Note: the PDK is modified. The flow below ran on ASAP7 with modified .lib files, in which the cells' delays, pin capacitances and power were randomly rescaled. The results are therefore not those of the original ASAP7. The other PDK files (.lef, .gds, wire RC) are unchanged.

<file path="src/rtl/bram_rr_arbiter_pkg.sv">
// Shared constants and helpers for the block-RAM round-robin arbiter.
package bram_rr_arbiter_pkg;

    localparam int unsigned DATA_W = 32;
    localparam int unsigned BE_W   = 4;

    localparam logic [0:0] ST_IDLE_RR = 1'b0;
    localparam logic [0:0] ST_LOCKED  = 1'b1;

    // Successor of index i in a ring of n requesters.
    function automatic int unsigned wrap_inc(input int unsigned i, input int unsigned n);
        return (i + 1 >= n) ? 0 : i + 1;
    endfunction

endpackage

</file>
<file path="src/rtl/bram_rr_arbiter_rr_pick.sv">
// Combinational rotate-priority picker: first asserted request at or after ptr_in.
module rr_pick #(
    parameter int unsigned N     = 4,
    parameter int unsigned PTR_W = 2
) (
    input  logic [N-1:0]     req_in,
    input  logic [PTR_W-1:0] ptr_in,
    output logic [N-1:0]     grant_out,
    output logic [PTR_W-1:0] idx_out,
    output logic             valid_out
);

    int unsigned j;

    always_comb begin
        grant_out = '0;
        idx_out   = '0;
        valid_out = 1'b0;
        j         = 0;
        for (int unsigned k = 0; k < N; k++) begin
            j = 32'(ptr_in) + k;
            if (j >= N) begin
                j = j - N;
            end
            if (!valid_out && req_in[j]) begin
                valid_out    = 1'b1;
                grant_out[j] = 1'b1;
                idx_out      = PTR_W'(j);
            end
        end
    end

endmodule

</file>
<file path="src/rtl/bram_rr_arbiter.sv">
// Round-robin arbiter sharing one 32-bit block-RAM port between NUM_REQ requesters,
// with bounded lock bursts. Optional grant statistics under `BRAM_ARB_STATS_EN.
module bram_rr_arbiter
    import bram_rr_arbiter_pkg::*;
#(
    parameter int unsigned NUM_REQ  = 4,
    parameter int unsigned ADDR_W   = 9,
    parameter int unsigned MAX_HOLD = 16
) (
    input  logic                     clk_in,
    input  logic                     rst_n_in,
    input  logic [NUM_REQ-1:0]       req_in,
    input  logic [NUM_REQ-1:0]       lock_in,
    input  logic [NUM_REQ*ADDR_W-1:0] addr_in,
    input  logic [NUM_REQ*BE_W-1:0]  we_in,
    input  logic [NUM_REQ*DATA_W-1:0] wr_d_in,
    output logic [NUM_REQ-1:0]       ack_out,
    output logic [NUM_REQ-1:0]       rd_valid_out,
    output logic [DATA_W-1:0]        rd_d_out,
    output logic                     bram_en_out,
    output logic [BE_W-1:0]          bram_we_out,
    output logic [ADDR_W-1:0]        bram_addr_out,
    output logic [DATA_W-1:0]        bram_wr_d_out,
`ifdef BRAM_ARB_STATS_EN
    input  logic [2:0]               stat_sel_in,
    output logic [15:0]              stat_cnt_out,
`endif
    input  logic [DATA_W-1:0]        bram_rd_d_in
);

    localparam int unsigned PTR_W  = (NUM_REQ > 1) ? $clog2(NUM_REQ) : 1;
    localparam int unsigned HOLD_W = (MAX_HOLD > 2) ? $clog2(MAX_HOLD) : 1;

    logic [0:0]         state_q, state_d;
    logic [PTR_W-1:0]   owner_q, owner_d;
    logic [HOLD_W-1:0]  hold_q, hold_d;
    logic [PTR_W-1:0]   ptr_q, ptr_d;
    logic [NUM_REQ-1:0] rd_valid_q, rd_valid_d;

    logic [NUM_REQ-1:0] owner_mask;
    logic [NUM_REQ-1:0] req_eff;
    logic [NUM_REQ-1:0] grant;
    logic [PTR_W-1:0]   gnt_idx;
    logic               gnt_valid;
    logic [PTR_W-1:0]   owner_next;

    // While locked only the owner competes; reset masks every request.
    always_comb begin
        owner_mask = '1;
        if (state_q == ST_LOCKED) begin
            owner_mask          = '0;
            owner_mask[owner_q] = 1'b1;
        end
        req_eff = rst_n_in ? (req_in & owner_mask) : '0;
    end

    rr_pick #(
        .N     (NUM_REQ),
        .PTR_W (PTR_W)
    ) u_pick (
        .req_in    (req_eff),
        .ptr_in    (ptr_q),
        .grant_out (grant),
        .idx_out   (gnt_idx),
        .valid_out (gnt_valid)
    );

    always_comb begin
        ack_out       = grant;
        bram_en_out   = gnt_valid;
        bram_we_out   = '0;
        bram_addr_out = '0;
        bram_wr_d_out = '0;
        if (gnt_valid) begin
            bram_we_out   = we_in[gnt_idx*BE_W +: BE_W];
            bram_addr_out = addr_in[gnt_idx*ADDR_W +: ADDR_W];
            bram_wr_d_out = wr_d_in[gnt_idx*DATA_W +: DATA_W];
        end
    end

    assign rd_d_out     = bram_rd_d_in;
    assign rd_valid_out = rd_valid_q;

    always_comb begin
        state_d    = state_q;
        owner_d    = owner_q;
        hold_d     = hold_q;
        ptr_d      = ptr_q;
        owner_next = PTR_W'(wrap_inc(32'(owner_q), NUM_REQ));
        rd_valid_d = (bram_we_out == '0) ? grant : '0;

        if (state_q == ST_IDLE_RR) begin
            if (gnt_valid) begin
                ptr_d = PTR_W'(wrap_inc(32'(gnt_idx), NUM_REQ));
                if (lock_in[gnt_idx]) begin
                    state_d = ST_LOCKED;
                    owner_d = gnt_idx;
                    hold_d  = HOLD_W'(1);
                end
            end
        end else begin
            // Owner leaving or burst limit reached both hand the port back to the ring.
            if (!req_in[owner_q]) begin
                state_d = ST_IDLE_RR;
                hold_d  = '0;
                ptr_d   = owner_next;
            end else if (gnt_valid) begin
                if (lock_in[owner_q] && (hold_q < HOLD_W'(MAX_HOLD - 1))) begin
                    hold_d = hold_q + HOLD_W'(1);
                end else begin
                    state_d = ST_IDLE_RR;
                    hold_d  = '0;
                    ptr_d   = owner_next;
                end
            end
        end
    end

    always_ff @(posedge clk_in or negedge rst_n_in) begin
        if (!rst_n_in) begin
            state_q    <= ST_IDLE_RR;
            owner_q    <= '0;
            hold_q     <= '0;
            ptr_q      <= '0;
            rd_valid_q <= '0;
        end else begin
            state_q    <= state_d;
            owner_q    <= owner_d;
            hold_q     <= hold_d;
            ptr_q      <= ptr_d;
            rd_valid_q <= rd_valid_d;
        end
    end

`ifdef BRAM_ARB_STATS_EN
    logic [15:0] cnt_q [NUM_REQ];
    logic [15:0] cnt_d [NUM_REQ];
    logic [15:0] stat_cnt_q, stat_cnt_d;

    always_comb begin
        stat_cnt_d = '0;
        for (int unsigned i = 0; i < NUM_REQ; i++) begin
            cnt_d[i] = cnt_q[i];
            if (grant[i] && (cnt_q[i] != 16'hFFFF)) begin
                cnt_d[i] = cnt_q[i] + 16'd1;
            end
            if (stat_sel_in == 3'(i)) begin
                stat_cnt_d = cnt_q[i];
            end
        end
    end

    always_ff @(posedge clk_in or negedge rst_n_in) begin
        if (!rst_n_in) begin
            for (int unsigned i = 0; i < NUM_REQ; i++) begin
                cnt_q[i] <= '0;
            end
            stat_cnt_q <= '0;
        end else begin
            for (int unsigned i = 0; i < NUM_REQ; i++) begin
                cnt_q[i] <= cnt_d[i];
            end
            stat_cnt_q <= stat_cnt_d;
        end
    end

    assign stat_cnt_out = stat_cnt_q;
`endif

endmodule

</file>
<file path="config.mk">
export PLATFORM = asap7
export DESIGN_NAME = bram_rr_arbiter
export DESIGN_NICKNAME = d
export VERILOG_FILES = /design/src/rtl/bram_rr_arbiter_pkg.sv /design/src/rtl/bram_rr_arbiter_rr_pick.sv /design/src/rtl/bram_rr_arbiter.sv
export SDC_FILE = /design/constraint.sdc
export NUM_CORES = 1
export LEC_CHECK = 0
export CORE_ASPECT_RATIO = 0.5
export CORE_UTILIZATION = 59
export CORNER = WC
export DETAILED_ROUTE_END_ITERATION = 8
export DONT_BUFFER_PORTS = 1
export HOLD_SLACK_MARGIN = 6.0
export PLACE_DENSITY_LB_ADDON = 0.15
export REMOVE_ABC_BUFFERS = 1
export SLEW_MARGIN = 10
export SYNTH_ARGS = -nofsm -noshare
export SYNTH_HDL_FRONTEND = slang
export SYNTH_SLANG_ARGS = --single-unit
export WC_NLDM_LIB_FILES = /design/modified/asap7sc7p5t_AO_RVT_SS_nldm_211120.lib /design/modified/asap7sc7p5t_INVBUF_RVT_SS_nldm_220122.lib /design/modified/asap7sc7p5t_OA_RVT_SS_nldm_211120.lib /design/modified/asap7sc7p5t_SIMPLE_RVT_SS_nldm_211120.lib /design/modified/asap7sc7p5t_SEQ_RVT_SS_nldm_220123.lib
</file>
<file path="constraint.sdc">
# times in ps, capacitances in fF
create_clock -name clk_in -period 770 [get_ports clk_in]
set_input_delay 77 -clock clk_in [delete_from_list [all_inputs] [get_ports clk_in]]
set_output_delay 77 -clock clk_in [all_outputs]
set_load 1 [all_outputs]
</file>
<file path="asap7_excerpts/config.mk">
# Some lines of asap7/config.mk
# A value set with ?= is a default, which the design's own settings replace.
export DONT_USE_CELLS          = *x1p*_ASAP7* *xp*_ASAP7*
export DONT_USE_CELLS          += SDF* ICG*
export IO_PLACER_H             ?= M4
export IO_PLACER_V             ?= M5
export MIN_ROUTING_LAYER       ?= M2
export MIN_CLK_ROUTING_LAYER   ?= M4
export MAX_ROUTING_LAYER       ?= M7
</file>
<file path="asap7_excerpts/tech.lef">
# Some lines of asap7/lef/asap7_tech_1x_201209.lef
LAYER M1
  TYPE ROUTING ;
  DIRECTION VERTICAL ;
  PITCH 0.036 ;
  WIDTH 0.018 ;
END M1
LAYER M2
  TYPE ROUTING ;
  DIRECTION HORIZONTAL ;
  WIDTH 0.018 ;
  PITCH 0.045 0.036 ;
END M2
LAYER M3
  TYPE ROUTING ;
  DIRECTION VERTICAL ;
  PITCH 0.036 ;
  WIDTH 0.018 ;
END M3
LAYER M4
  TYPE ROUTING ;
  DIRECTION HORIZONTAL ;
  PITCH 0.048 ;
  WIDTH 0.024 ;
END M4
LAYER M5
  TYPE ROUTING ;
  DIRECTION VERTICAL ;
  PITCH 0.048 ;
  WIDTH 0.024 ;
END M5
LAYER M6
  TYPE ROUTING ;
  DIRECTION HORIZONTAL ;
  PITCH 0.064 ;
  WIDTH 0.032 ;
END M6
LAYER M7
  TYPE ROUTING ;
  DIRECTION VERTICAL ;
  PITCH 0.064 ;
  WIDTH 0.032 ;
  TYPE ROUTING ;
  DIRECTION VERTICAL ;
END M7
# Some lines of asap7/lef/asap7sc7p5t_28_R_1x_220121a.lef
SITE asap7sc7p5t
  CLASS CORE ;
  SIZE 0.054 BY 0.270 ;
END asap7sc7p5t
</file>
<file path="asap7_excerpts/setRC.tcl">
# Some lines of asap7/setRC.tcl
# kohm/um and fF/um, for estimates until the routed wires are extracted.
set_layer_rc -layer M2 -resistance 4.62311E-02 -capacitance 1.84542E-01
set_layer_rc -layer M3 -resistance 3.63251E-02 -capacitance 1.53955E-01
set_layer_rc -layer M4 -resistance 2.03083E-02 -capacitance 1.89434E-01
set_layer_rc -layer M5 -resistance 1.93005E-02 -capacitance 1.71593E-01
set_layer_rc -layer M6 -resistance 1.18619E-02 -capacitance 1.76146E-01
set_layer_rc -layer M7 -resistance 1.25311E-02 -capacitance 1.47030E-01
set_wire_rc -signal -resistance 3.23151E-02 -capacitance 1.73323E-01
set_wire_rc -clock -resistance 5.13971E-02 -capacitance 1.44549E-01
</file>
<file path="asap7_excerpts/modified/cells.lib">
/* Modified .lib (not the original ASAP7 values) */
/* Excerpt of the modified library that the flow read. Cells: for some kinds of gate, the type with
   the most instances after synthesis. Some cells of the worst setup path after synthesis are
   included. Some of that path's arcs have their delay table, with only the index points near the
   path's slews and loads. The other tables are samples, cut to their first index points. All files
   have the units and conditions of the first. Everything else is left out. */
/* /design/modified/asap7sc7p5t_AO_RVT_SS_nldm_211120.lib (modified) */
library (asap7sc7p5t_AO_RVT_SS_nldm_211120) {
  delay_model : table_lookup;
  capacitive_load_unit (1,ff);
  leakage_power_unit : "1pW";
  time_unit : "1ps";
  voltage_unit : "1V";
  nom_voltage : 0.63;
  lu_table_template (delay_template_7x7_x1) {
    variable_1 : input_net_transition;
    variable_2 : total_output_net_capacitance;
  }
  cell (AO21x1_ASAP7_75t_R) {
    area : 0.08748;
    leakage_power () {
      value : 2233.8;
    }
    pin (Y) {
      direction : output;
      function : "(A1 * A2) + (B)";
      timing () {
        related_pin : "A2";
        timing_sense : positive_unate;
        timing_type : combinational;
        cell_fall (delay_template_7x7_x1) {
          index_1 ("40, 80");
          index_2 ("0.72, 1.44");
          values ( \
            "55.3712, 61.8718", \
            "66.6681, 73.693" \
          );
        }
      }
    }
    pin (A1) {
      direction : input;
      capacitance : 0.514506;
      rise_capacitance : 0.514506;
      fall_capacitance : 0.50706;
    }
    pin (A2) {
      direction : input;
      capacitance : 0.528252;
      rise_capacitance : 0.528014;
      fall_capacitance : 0.528252;
    }
    pin (B) {
      direction : input;
      capacitance : 0.529141;
      rise_capacitance : 0.525341;
      fall_capacitance : 0.529141;
    }
  }
}
/* /design/modified/asap7sc7p5t_INVBUF_RVT_SS_nldm_220122.lib (modified) */
library (asap7sc7p5t_INVBUF_RVT_SS_nldm_211120) {
  lu_table_template (delay_template_7x7_x1) {
    variable_1 : input_net_transition;
    variable_2 : total_output_net_capacitance;
  }
  cell (BUFx2_ASAP7_75t_R) {
    area : 0.0729;
    leakage_power () {
      value : 3074.02;
    }
    pin (Y) {
      direction : output;
      function : "A";
      timing () {
        related_pin : "A";
        timing_sense : positive_unate;
        timing_type : combinational;
        cell_fall (delay_template_7x7_x1) {
          index_1 ("20, 40, 80");
          index_2 ("2.88, 5.76, 11.52");
          values ( \
            "54.9062, 66.4405, 87.6134", \
            "65.1824, 76.6709, 97.6242", \
            "81.8345, 93.765, 115.053" \
          );
        }
      }
    }
    pin (A) {
      direction : input;
      capacitance : 0.633125;
      rise_capacitance : 0.633125;
      fall_capacitance : 0.632969;
    }
  }
  cell (INVx1_ASAP7_75t_R) {
    area : 0.04374;
    leakage_power () {
      value : 1513.32;
    }
    pin (Y) {
      direction : output;
      function : "!A";
      timing () {
        related_pin : "A";
        timing_sense : negative_unate;
        timing_type : combinational;
        cell_rise (delay_template_7x7_x1) {
          index_1 ("10, 20, 40");
          index_2 ("5.76, 11.52");
          values ( \
            "33.9575, 62.2838", \
            "36.7316, 65.054", \
            "42.617, 70.8533" \
          );
        }
      }
    }
    pin (A) {
      direction : input;
      capacitance : 0.769759;
      rise_capacitance : 0.769759;
      fall_capacitance : 0.768889;
    }
  }
}
/* /design/modified/asap7sc7p5t_OA_RVT_SS_nldm_211120.lib (modified) */
library (asap7sc7p5t_OA_RVT_SS_nldm_211120) {
  lu_table_template (delay_template_7x7_x1) {
    variable_1 : input_net_transition;
    variable_2 : total_output_net_capacitance;
  }
  power_lut_template (power_template_7x7_x1) {
    variable_1 : input_transition_time;
    variable_2 : total_output_net_capacitance;
  }
  cell (OA211x2_ASAP7_75t_R) {
    area : 0.11664;
    leakage_power () {
      value : 3007.92;
    }
    pin (Y) {
      direction : output;
      function : "(A1 * B * C) + (A2 * B * C)";
      internal_power () {
        related_pin : "C";
        when : "(!A1 * A2 * B)";
        rise_power (power_template_7x7_x1) {
          index_1 ("5, 10");
          index_2 ("1.44, 2.88");
          values ( \
            "0.14132, 0.145023", \
            "0.140655, 0.14437" \
          );
        }
      }
    }
    pin (A1) {
      direction : input;
      capacitance : 0.63805;
      rise_capacitance : 0.634576;
      fall_capacitance : 0.63805;
    }
    pin (A2) {
      direction : input;
      capacitance : 0.678778;
      rise_capacitance : 0.678778;
      fall_capacitance : 0.678144;
    }
    pin (B) {
      direction : input;
      capacitance : 0.514568;
      rise_capacitance : 0.514568;
      fall_capacitance : 0.507508;
    }
    pin (C) {
      direction : input;
      capacitance : 0.52897;
      rise_capacitance : 0.52897;
      fall_capacitance : 0.519259;
    }
  }
  cell (OA21x2_ASAP7_75t_R) {
    area : 0.10206;
    pin (Y) {
      direction : output;
      function : "(A1 * B) + (A2 * B)";
      timing () {
        related_pin : "A2";
        timing_sense : positive_unate;
        timing_type : combinational;
        cell_rise (delay_template_7x7_x1) {
          index_1 ("10, 20, 40");
          index_2 ("1.44, 2.88");
          values ( \
            "41.7247, 49.5031", \
            "46.1287, 53.8281", \
            "54.5974, 62.2635" \
          );
        }
      }
    }
    pin (A1) {
      direction : input;
      capacitance : 0.723337;
      rise_capacitance : 0.716747;
      fall_capacitance : 0.723337;
    }
    pin (A2) {
      direction : input;
      capacitance : 0.765523;
      rise_capacitance : 0.765523;
      fall_capacitance : 0.764424;
    }
    pin (B) {
      direction : input;
      capacitance : 0.749567;
      rise_capacitance : 0.749567;
      fall_capacitance : 0.741021;
    }
  }
}
/* /design/modified/asap7sc7p5t_SIMPLE_RVT_SS_nldm_211120.lib (modified) */
library (asap7sc7p5t_SIMPLE_RVT_SS_nldm_211120) {
  lu_table_template (delay_template_7x7_x1) {
    variable_1 : input_net_transition;
    variable_2 : total_output_net_capacitance;
  }
  power_lut_template (power_template_7x7_x1) {
    variable_1 : input_transition_time;
    variable_2 : total_output_net_capacitance;
  }
  cell (AND2x2_ASAP7_75t_R) {
    area : 0.08748;
    leakage_power () {
      value : 3297.35;
    }
    pin (Y) {
      direction : output;
      function : "(A * B)";
      timing () {
        related_pin : "A";
        timing_sense : positive_unate;
        timing_type : combinational;
        cell_rise (delay_template_7x7_x1) {
          index_1 ("5, 10");
          index_2 ("1.44, 2.88, 5.76");
          values ( \
            "26.6317, 31.9717, 41.3769", \
            "27.9737, 33.3111, 42.7229" \
          );
        }
      }
      internal_power () {
        related_pin : "B";
        rise_power (power_template_7x7_x1) {
          index_1 ("5, 10, 20");
          index_2 ("1.44, 2.88, 5.76");
          values ( \
            "0.163841, 0.17098, 0.17732", \
            "0.161837, 0.168503, 0.175016", \
            "0.157647, 0.163821, 0.169971" \
          );
        }
      }
    }
    pin (A) {
      direction : input;
      capacitance : 0.599645;
      rise_capacitance : 0.599645;
      fall_capacitance : 0.585786;
    }
    pin (B) {
      direction : input;
      capacitance : 0.65712;
      rise_capacitance : 0.65645;
      fall_capacitance : 0.65712;
    }
  }
  cell (NAND2x1_ASAP7_75t_R) {
    area : 0.08748;
    leakage_power () {
      value : 2468.16;
    }
    pin (Y) {
      direction : output;
      function : "(!A) + (!B)";
      timing () {
        related_pin : "A";
        timing_sense : negative_unate;
        timing_type : combinational;
        cell_rise (delay_template_7x7_x1) {
          index_1 ("5, 10, 20");
          index_2 ("0.72, 1.44");
          values ( \
            "19.3231, 25.4502", \
            "21.4456, 27.6253", \
            "26.0124, 32.1546" \
          );
        }
      }
    }
    pin (A) {
      direction : input;
      capacitance : 1.3596;
      rise_capacitance : 1.3596;
      fall_capacitance : 1.31186;
    }
    pin (B) {
      direction : input;
      capacitance : 1.35893;
      rise_capacitance : 1.3588;
      fall_capacitance : 1.35893;
    }
  }
  cell (NOR2x1_ASAP7_75t_R) {
    area : 0.08748;
    leakage_power () {
      value : 3597.73;
    }
    pin (Y) {
      direction : output;
      function : "(!A * !B)";
      timing () {
        related_pin : "A";
        timing_sense : negative_unate;
        timing_type : combinational;
        cell_rise (delay_template_7x7_x1) {
          index_1 ("5, 10, 20");
          index_2 ("0.72, 1.44");
          values ( \
            "20.0804, 26.7765", \
            "22.4306, 29.1764", \
            "26.4992, 33.2954" \
          );
        }
      }
    }
    pin (A) {
      direction : input;
      capacitance : 1.08124;
      rise_capacitance : 1.05006;
      fall_capacitance : 1.08124;
    }
    pin (B) {
      direction : input;
      capacitance : 1.099;
      rise_capacitance : 1.099;
      fall_capacitance : 1.09702;
    }
  }
  cell (OR3x1_ASAP7_75t_R) {
    area : 0.08748;
    leakage_power () {
      value : 2163.13;
    }
    pin (Y) {
      direction : output;
      function : "(A) + (B) + (C)";
      timing () {
        related_pin : "A";
        timing_sense : positive_unate;
        timing_type : combinational;
        cell_fall (delay_template_7x7_x1) {
          index_1 ("40, 80, 160");
          index_2 ("0.72, 1.44");
          values ( \
            "50.7212, 56.4315", \
            "60.5148, 66.7065", \
            "74.129, 80.2913" \
          );
        }
      }
    }
    pin (A) {
      direction : input;
      capacitance : 0.58213;
      rise_capacitance : 0.58213;
      fall_capacitance : 0.581345;
    }
    pin (B) {
      direction : input;
      capacitance : 0.541557;
      rise_capacitance : 0.534568;
      fall_capacitance : 0.541557;
    }
    pin (C) {
      direction : input;
      capacitance : 0.542109;
      rise_capacitance : 0.532639;
      fall_capacitance : 0.542109;
    }
  }
  cell (TIEHIx1_ASAP7_75t_R) {
    area : 0.04374;
    leakage_power () {
      value : 1.79435;
    }
    pin (H) {
      direction : output;
      function : "1";
    }
  }
  cell (XNOR2x2_ASAP7_75t_R) {
    area : 0.16038;
    leakage_power () {
      value : 5871.13;
    }
    pin (Y) {
      direction : output;
      function : "(A * B) + (!A * !B)";
      timing () {
        related_pin : "A";
        timing_sense : positive_unate;
        timing_type : combinational;
        when : "B";
        cell_rise (delay_template_7x7_x1) {
          index_1 ("5, 10, 20");
          index_2 ("1.44, 2.88");
          values ( \
            "37.0598, 43.8992", \
            "38.5978, 45.4396", \
            "41.6291, 48.4584" \
          );
        }
      }
    }
    pin (A) {
      direction : input;
      capacitance : 1.03752;
      rise_capacitance : 1.03658;
      fall_capacitance : 1.03752;
    }
    pin (B) {
      direction : input;
      capacitance : 0.98761;
      rise_capacitance : 0.98761;
      fall_capacitance : 0.889695;
    }
  }
}
/* /design/modified/asap7sc7p5t_SEQ_RVT_SS_nldm_220123.lib (modified) */
library (asap7sc7p5t_SEQ_RVT_SS_nldm_220123) {
  lu_table_template (delay_template_7x7) {
    variable_1 : input_net_transition;
    variable_2 : total_output_net_capacitance;
  }
  power_lut_template (passive_power_template_7x1) {
    variable_1 : input_transition_time;
  }
  cell (DFFASRHQNx1_ASAP7_75t_R) {
    area : 0.37908;
    leakage_power () {
      value : 5806.37;
    }
    pin (QN) {
      direction : output;
      function : "IQN";
      timing () {
        related_pin : "CLK";
        timing_sense : non_unate;
        timing_type : rising_edge;
        cell_fall (delay_template_7x7) {
          index_1 ("5, 10, 20");
          index_2 ("0.72, 1.44, 2.88");
          values ( \
            "93.2005, 104.05, 120.517", \
            "95.3258, 106.2, 122.67", \
            "99.6196, 110.466, 126.942" \
          );
        }
      }
    }
    pin (CLK) {
      direction : input;
      capacitance : 0.455681;
      rise_capacitance : 0.455681;
      fall_capacitance : 0.455066;
      internal_power () {
        when : "(!D * !RESETN * !SETN * !QN)";
        rise_power (passive_power_template_7x1) {
          index_1 ("5, 10, 20");
          values ( \
            "0.326893, 0.324472, 0.320637" \
          );
        }
      }
    }
    pin (D) {
      direction : input;
      capacitance : 0.554202;
      rise_capacitance : 0.554202;
      fall_capacitance : 0.547778;
    }
    pin (RESETN) {
      direction : input;
      capacitance : 0.739226;
      rise_capacitance : 0.739226;
      fall_capacitance : 0.736119;
    }
    pin (SETN) {
      direction : input;
      capacitance : 1.07773;
      rise_capacitance : 1.07773;
      fall_capacitance : 1.0772;
    }
    ff (IQN,IQNN) {
      clear : "!SETN";
      clocked_on : "CLK";
      next_state : "!D";
      preset : "!RESETN";
    }
  }
}
</file>
Results with the modified .lib:
Word-level counts from Yosys, hierarchy flattened
Index checks and enable logic that the tools add are counted.

Flip-flop bits (word level): 13. Input bits: 222. Logic and storage cells: 127.

$add $sub $neg: 10. Multiply operators: 1. Order comparisons: 18. Equal/unequal tests: 2. Shifts and indexed selects: 3. Multiplexer cells: 65. Bitwise logic cells: 5. Reductions and logical operators: 18.

Operators with widths (number): 32-bit 2-to-1 mux (5); 32-bit by 1-bit greater-or-equal comparator with 1-bit output (second input constant) (4); 32-bit by 3-bit less-than comparator with 1-bit output (second input constant) (4); 128-bit by 8-bit variable part select with 32-bit output (1); 32-bit by 3-bit greater-or-equal comparator with 1-bit output (second input constant) (3); 32-bit by 3-bit subtractor with 32-bit output (second input constant) (3); 4-bit 2-to-1 mux (14); 36-bit by 7-bit variable part select with 9-bit output (1); 1-bit 2-to-1 mux (22); 2-bit 2-to-1 mux (11); 16-bit by 5-bit variable part select with 4-bit output (1); 1-bit binary-select mux with 2-bit select (7); 4-bit bitwise OR (3); 1-bit demux with 2-bit select (5); 2-bit by 1-bit adder with 3-bit output (second input constant) (3); 1-bit logical AND (9); 9-bit 2-to-1 mux (1); 3-bit AND reduction (3); 2-bit by 2-bit adder with 3-bit output (second input constant) (2); 3-bit greater-or-equal comparator (second input constant) (2); 2-bit by 3-bit less-than comparator with 1-bit output (second input constant) (2); 2-bit by 4-bit multiplier with 6-bit output (second input constant) (1); 4-bit by 1-bit adder with 4-bit output (second input constant) (1); 4-bit AND (1); other kinds (10) (13).

Logic depth before layout (Yosys ltp)
Depth in word-level cells: 24. Gate-level depth with buffers: 12. Gate-level depth less buffers: 8.

Cells and area by module
A second synthesis with hierarchy kept.

Cell total of the unflattened synthesis: 480. Area total of the unflattened synthesis: 48.333 um^2.

By module, submodules not included: bram_rr_arbiter (times used 1, cells each 447, area each 44.731 um^2, sequential area each 4.928 um^2); rr_pick (times used 1, cells each 33, area each 3.601 um^2, sequential area each 0.000 um^2).

Least setup slack after synthesis
Ideal clock, no wire load.

Kind: register -> output. Start: register state_q. End: output bram_addr_out[0]. Arrival time: 725.6 ps. Required time: 693.0 ps. Setup slack: -32.6 ps. Stages on the path, launching flop included: 11. Buffers on the path: 3. Cell sequence: DFFASRHQNx1 BUFx6f INVx1 OA21x2 OA21x2 OAI21x1 AO21x1 BUFx6f BUFx2 OR3x1 OA211x2.

Word-level cells in the longest chain between the ends: 18. Elaborated cells on any way between the ends: 28. Classes of those cells: mul: 1; shift: 1; mux: 19; bitwise: 1; reduce/logical: 6.

RTL lines: start, declared (line bram_rr_arbiter.sv:34) `logic [0:0] state_q, state_d;`; start signal, assigned (line bram_rr_arbiter.sv:127) `state_q <= state_d;`; 4-bit 2-to-1 mux * (line bram_rr_arbiter.sv:50) `if (state_q == ST_LOCKED) begin`; 4-bit AND * (line bram_rr_arbiter.sv:54) `req_eff = rst_n_in ? (req_in & owner_mask) : '0;`; 4-bit 2-to-1 mux * (line bram_rr_arbiter.sv:54); 1-bit binary-select mux with 2-bit select (line bram_rr_arbiter_rr_pick.sv:25) `if (!valid_out && req_in[j]) begin`; 1-bit 2-to-1 mux (not written as such) (line bram_rr_arbiter_rr_pick.sv:25); 1-bit 2-to-1 mux (line bram_rr_arbiter_rr_pick.sv:25); 1-bit logical NOT (line bram_rr_arbiter_rr_pick.sv:25); 1-bit logical AND (line bram_rr_arbiter_rr_pick.sv:25); [2 not listed]; 1-bit logical AND (line bram_rr_arbiter_rr_pick.sv:25); 1-bit 2-to-1 mux (line bram_rr_arbiter_rr_pick.sv:25); 1-bit logical NOT (line bram_rr_arbiter_rr_pick.sv:25); 1-bit logical AND (line bram_rr_arbiter_rr_pick.sv:25); 2-bit 2-to-1 mux (line bram_rr_arbiter_rr_pick.sv:25); 2-bit by 4-bit multiplier with 6-bit output (line bram_rr_arbiter.sv:76) `bram_addr_out = addr_in[gnt_idx*ADDR_W +: ADDR_W];`; 36-bit by 7-bit variable part select with 9-bit output (line bram_rr_arbiter.sv:76); 9-bit 2-to-1 mux * (line bram_rr_arbiter.sv:74) `if (gnt_valid) begin`; end, declared (line bram_rr_arbiter.sv:22) `output logic [ADDR_W-1:0] bram_addr_out,`.

Mark *: on every way between the ends. The rest lies on a longest branch, timed or not. The select of a mux whose other input is x is not followed.

Final worst setup path
Start: register owner_q[0]. End: output bram_wr_d_out[9].

Word-level cells in the longest chain between the ends: 21. Elaborated cells on any way between the ends: 32. Classes of those cells: order compare: 2; shift: 1; mux: 21; bitwise: 1; reduce/logical: 7.

RTL lines: start, declared (line bram_rr_arbiter.sv:35) `logic [PTR_W-1:0] owner_q, owner_d;`; start signal, assigned (line bram_rr_arbiter.sv:128) `owner_q <= owner_d;`; 2-bit by 3-bit less-than comparator with 1-bit output (not written as such) or 2-bit by 1-bit greater-or-equal comparator with 1-bit output (tied branches) (line bram_rr_arbiter.sv:52) `owner_mask[owner_q] = 1'b1;`; 1-bit logical AND (not written as such) (line bram_rr_arbiter.sv:52); 1-bit 2-to-1 mux (not written as such) (line bram_rr_arbiter.sv:52); 1-bit demux with 2-bit select * (line bram_rr_arbiter.sv:52); 4-bit 2-to-1 mux * (line bram_rr_arbiter.sv:50); 4-bit AND * (line bram_rr_arbiter.sv:54); 4-bit 2-to-1 mux * (line bram_rr_arbiter.sv:54); 1-bit binary-select mux with 2-bit select (line bram_rr_arbiter_rr_pick.sv:25); [5 not listed]; 1-bit logical NOT (line bram_rr_arbiter_rr_pick.sv:25); 1-bit logical AND (line bram_rr_arbiter_rr_pick.sv:25); 1-bit 2-to-1 mux (line bram_rr_arbiter_rr_pick.sv:25); 1-bit logical NOT (line bram_rr_arbiter_rr_pick.sv:25); 1-bit logical AND (line bram_rr_arbiter_rr_pick.sv:25); 2-bit 2-to-1 mux (line bram_rr_arbiter_rr_pick.sv:25); 128-bit by 8-bit variable part select with 32-bit output (line bram_rr_arbiter.sv:77) `bram_wr_d_out = wr_d_in[gnt_idx*DATA_W +: DATA_W];`; 32-bit 2-to-1 mux * (line bram_rr_arbiter.sv:74); end, declared (line bram_rr_arbiter.sv:23) `output logic [DATA_W-1:0] bram_wr_d_out,`.

Marks and branches as above.

Cells and area after synthesis, for the excerpt's cell types
Cells by type: AND2x2 (number 137, area of all instances 11.985 um^2); BUFx2 (number 61, area of all instances 4.447 um^2); AO21x1 (number 52, area of all instances 4.549 um^2); OA211x2 (number 49, area of all instances 5.715 um^2); OR3x1 (number 44, area of all instances 3.849 um^2); INVx1 (number 20, area of all instances 0.875 um^2); NAND2x1 (number 14, area of all instances 1.225 um^2); DFFASRHQNx1 (number 13, area of all instances 4.928 um^2); NOR2x1 (number 11, area of all instances 0.962 um^2); OA21x2 (number 7, area of all instances 0.714 um^2); XNOR2x2 (number 1, area of all instances 0.160 um^2); TIEHIx1 (number 1, area of all instances 0.044 um^2); types not in the excerpt (24) (number 73, area of all instances 10.148 um^2); total (number 483, area of all instances 49.601 um^2).

Worst setup path after synthesis, arc by arc
Ideal clock, no wire load.

Kind: register -> output. Launch clock arrival: 0.0 ps.

Arc by arc: DFFASRHQNx1 (arc CLK -> QN, edges rise -> fall, input slew 0.0 ps, output load 2.46 fF, arc delay 113.5 ps, arrival at the output 113.5 ps); BUFx6f (arc A -> Y, edges fall -> fall, input slew 64.5 ps, output load 7.28 fF, arc delay 68.6 ps, arrival at the output 182.2 ps); INVx1 (arc A -> Y, edges fall -> rise, input slew 31.3 ps, output load 6.62 fF, arc delay 44.3 ps, arrival at the output 226.4 ps); OA21x2 (arc B -> Y, edges rise -> rise, input slew 75.5 ps, output load 2.60 fF, arc delay 70.1 ps, arrival at the output 296.5 ps); OA21x2 (arc A2 -> Y, edges rise -> rise, input slew 37.9 ps, output load 1.23 fF, arc delay 52.6 ps, arrival at the output 349.1 ps); OAI21x1 (arc A2 -> Y, edges rise -> fall, input slew 25.4 ps, output load 4.92 fF, arc delay 46.8 ps, arrival at the output 395.9 ps); AO21x1 (arc A2 -> Y, edges fall -> fall, input slew 79.2 ps, output load 1.40 fF, arc delay 73.1 ps, arrival at the output 468.9 ps); BUFx6f (arc A -> Y, edges fall -> fall, input slew 34.4 ps, output load 8.46 fF, arc delay 58.1 ps, arrival at the output 527.0 ps); BUFx2 (arc A -> Y, edges fall -> fall, input slew 31.8 ps, output load 5.81 fF, arc delay 72.7 ps, arrival at the output 599.7 ps); OR3x1 (arc A -> Y, edges fall -> fall, input slew 52.4 ps, output load 0.51 fF, arc delay 52.0 ps, arrival at the output 651.7 ps); OA211x2 (arc B -> Y, edges fall -> fall, input slew 18.2 ps, output load 1.00 fF, arc delay 73.8 ps, arrival at the output 725.6 ps).

Arrival time: 725.6 ps. Required time: 693.0 ps. Setup slack: -32.6 ps.

Results with the modified .lib:
==> flow_summary.ini <==
[worst_setup_path]
worstPathCellList = BUFx3 > AO21x2 > OA211x2 > OR3x2 > BUFx4f > AND2x2 > OR3x1 > OA211x2
crit_start = owner_q[0]
crit_arrival_ps = 811
r2r_start = owner_q[0]
cp_slowest_cell = DFFASRHQNx1
path_buf_inv = 2
r2r_slack_ps = -74
cp_num_cells = 8
cp-end-kind = output port
cp_top_family = compound AO/OA/AOI/OAI gates
cp-start-kind = register
cpMostUsedCell = OA211x2
max_stage_delay_ps = 146
cp.required_ps = 693
reg2reg_depth = 11
cp_max_fo = 8
r2r-end = rd_valid_out[1]
criticalPathCategory = register to output port

[job]
maxCapViolations = 0

[sta]
period_share = 1.15
max_clock_freq_ghz = 1.13
skew_ps = 6.17
setup_slack_ps = -118
min_period_ps = 888
final.setup.tns_ps = -5465
worst_pin_slew_ps = 157
relSlewSlack = 0.508
rsz0062_at_grt = yes
setup-violations-final = 57
drv_slew = 0
final_hold_viol_count = 0

[clocking]
cts_buffers = 3
cts.clk_slew.worst_paths_ps = 41
root_buffer = BUFx4
numClockSinks = 13
cts_tree = built
clock_path_buffers = 2
insertion_delay_ps = 108
htree_levels = 1

[die]
ios = 308
die_area_um2 = 127
initial_core_util = 0.619
dieHeight_um = 8.48
num_rows = 23
coreArea_um2 = 80.1
die_width_um = 15.0

[hold_path]
hold_class = input port to async pin

[placement]
portBuffers = 0
dp_hpwl_um = 1320
place.gp.congestion = 0.625
placedCellCount = 507

[global_route]
grt_usage = 0.150
grt_pass1_vias = 4634
grt_start_max_net_pins = 26
grt.overflow.total = 0
grt_pass1_wl_um = 2370

[routing]
drt_iter0_drc = 105
wl_m4_um = 297
routedWlPerCell_um = 3.11
dr_wl_m3_um = 609
wl_m2_um = 459
drc = 0
vias = 4672
viasPerCell = 8.72
antenna_left = 0
dr.pass1.iters = 4
drt_wl_total_um = 1670

[cells_and_area]
drive_gt1_frac = 0.596
syn2layout_area_growth_pct = 8.03
nets = 713
fin_util = 0.669
n_antenna_cell = 0
instances_no_fill = 536

[synth]
synth.avg_cell_area_um2 = 0.103
synth_warnings = 1
synthesis.area_um2 = 49.6
ys_types = 36
seq_area_frac_synth = 0.0994
ys.flop_type = DFFASRHQNx1
ys_ff_latch = 13
synth.area.top_cells = AND2x2 24%, OA211x2 12%, DFFASRHQNx1 9.9%, AO21x1 9.2%, BUFx2 9.0%
synth_area_leader_cell = AND2x2
yosysMostFrequentCell = AND2x2
ys_top_cells_by_count = 137 x AND2x2, 61 x BUFx2, 52 x AO21x1
synth.top_cell.area_share = 0.242
async_flop_share = 1.00
postSynthCellCount = 483

[pwr]
leakagePower_nw = 1090
ir_drop_mv = 2.86
p_total_mw = 0.338
powerDensity_nw_per_um2 = 6320

[outcome]
status = finished with violations
violations = negative setup slack
-- per-layer routing --
layer / global-route usage / vias up / share of wire
M2: 0.261 / 2257 / 0.28
M4: 0.111 / 228 / 0.18
M5: 0.0959 / 42 / 0.14
M7: 0 / - / 0
M3: 0.246 / 483 / 0.37
M6: 0.0627 / 2 / 0.037
M1: - / 1660 / -
-- stage by stage --
stage	hold WS, ps	instance area, µm²	setup WS, ps
floorplan	44.2	44.2	-412
detailed placement	44.8	49.8	-26.3
finish	16.8	53.6	-118
CTS	19.7	52.8	-107
global route	23.3	53.6	-135
global placement	44.9	49.8	-8.55
-- area by class of cell --
class,instances,area [µm²]
Fill cell,428,26.6
Timing Repair Buffer,63,7.22
Tie cell,13,0.569
Clock buffer,4,0.379
Sequential cell,13,4.93
Multi-Input combinational cell,377,38.3
Inverter,20,0.889
Tap cell,46,1.34
-- kinds of logic (layout without fill, tap and decap cells) --
group,Yosys count,count (layout),synth area share
DFF,13,13,0.0994
AOI/OAI and AO/OA,147,147,0.350
and+or+nand+nor,228,229,0.409
other,1,13,0.000882
buffers and inverters,93,87,0.138
xor gates and xnor gates,1,1,0.00323
-- flip-flops by register name (all words and copies together) (netlist names) --
signal        count
rd_valid_out      4
ptr_q             2
hold_q            4
owner_q           2
state_q           1
-- power breakdown --
group          internal, mW  total [mW]  switching (mW)  leakage [nW]
Sequential           0.0306      0.0383         0.00775          39.2
Combinational         0.148       0.289           0.140          1040
Clock               0.00572      0.0112         0.00545          9.61
Total                 0.184       0.338           0.153          1090
-- timing repair --
item                                    in CTS  in global routing
gates resized for setup                     25                 14
pin swaps                                    3                  6
endpoints found under the setup margin      53                 59
hold endpoints to repair                    13                  0
cloned                                       9                  0
setup buffers                               10                  5
hold buffers                                 2                  0
-- worst register-to-register path, delay by kind of cell (launching register included) --
kind | cells | stage delay, ps
buf+inv | 4 | 230
compound gates | 6 | 375
simple gates | 1 | 61
flops | 1 | 146
-- placed cells by master (no fill, tap or decap), drive strengths merged, types with 3 or more instances in the layout --
cell type	n
AND2	138
BUF	67
AO21	55
OA211	49
OR3	45
INV	20
NAND2	14
DFFASRHQN	13
TIEHI	13
NOR2	11
AO31	9
OR4	8
OAI21	7
OA21	7
AND3	6
AOI221	4
OR2	4
AO221	4
AOI21	3
-- how the worst max path moves through the flow --
stage / endpoint / slack [ps]
4_1_cts: bram_wr_d_out[4] / -107
3_3_place_gp: ptr_q[1] / -9
3_5_place_dp: rd_valid_out[2] / -26
6_report: bram_wr_d_out[9] / -118
5_1_grt: bram_wr_d_out[9] / -135
2_1_floorplan: bram_addr_out[0] / -412
(Power assumes the default switching activity.)
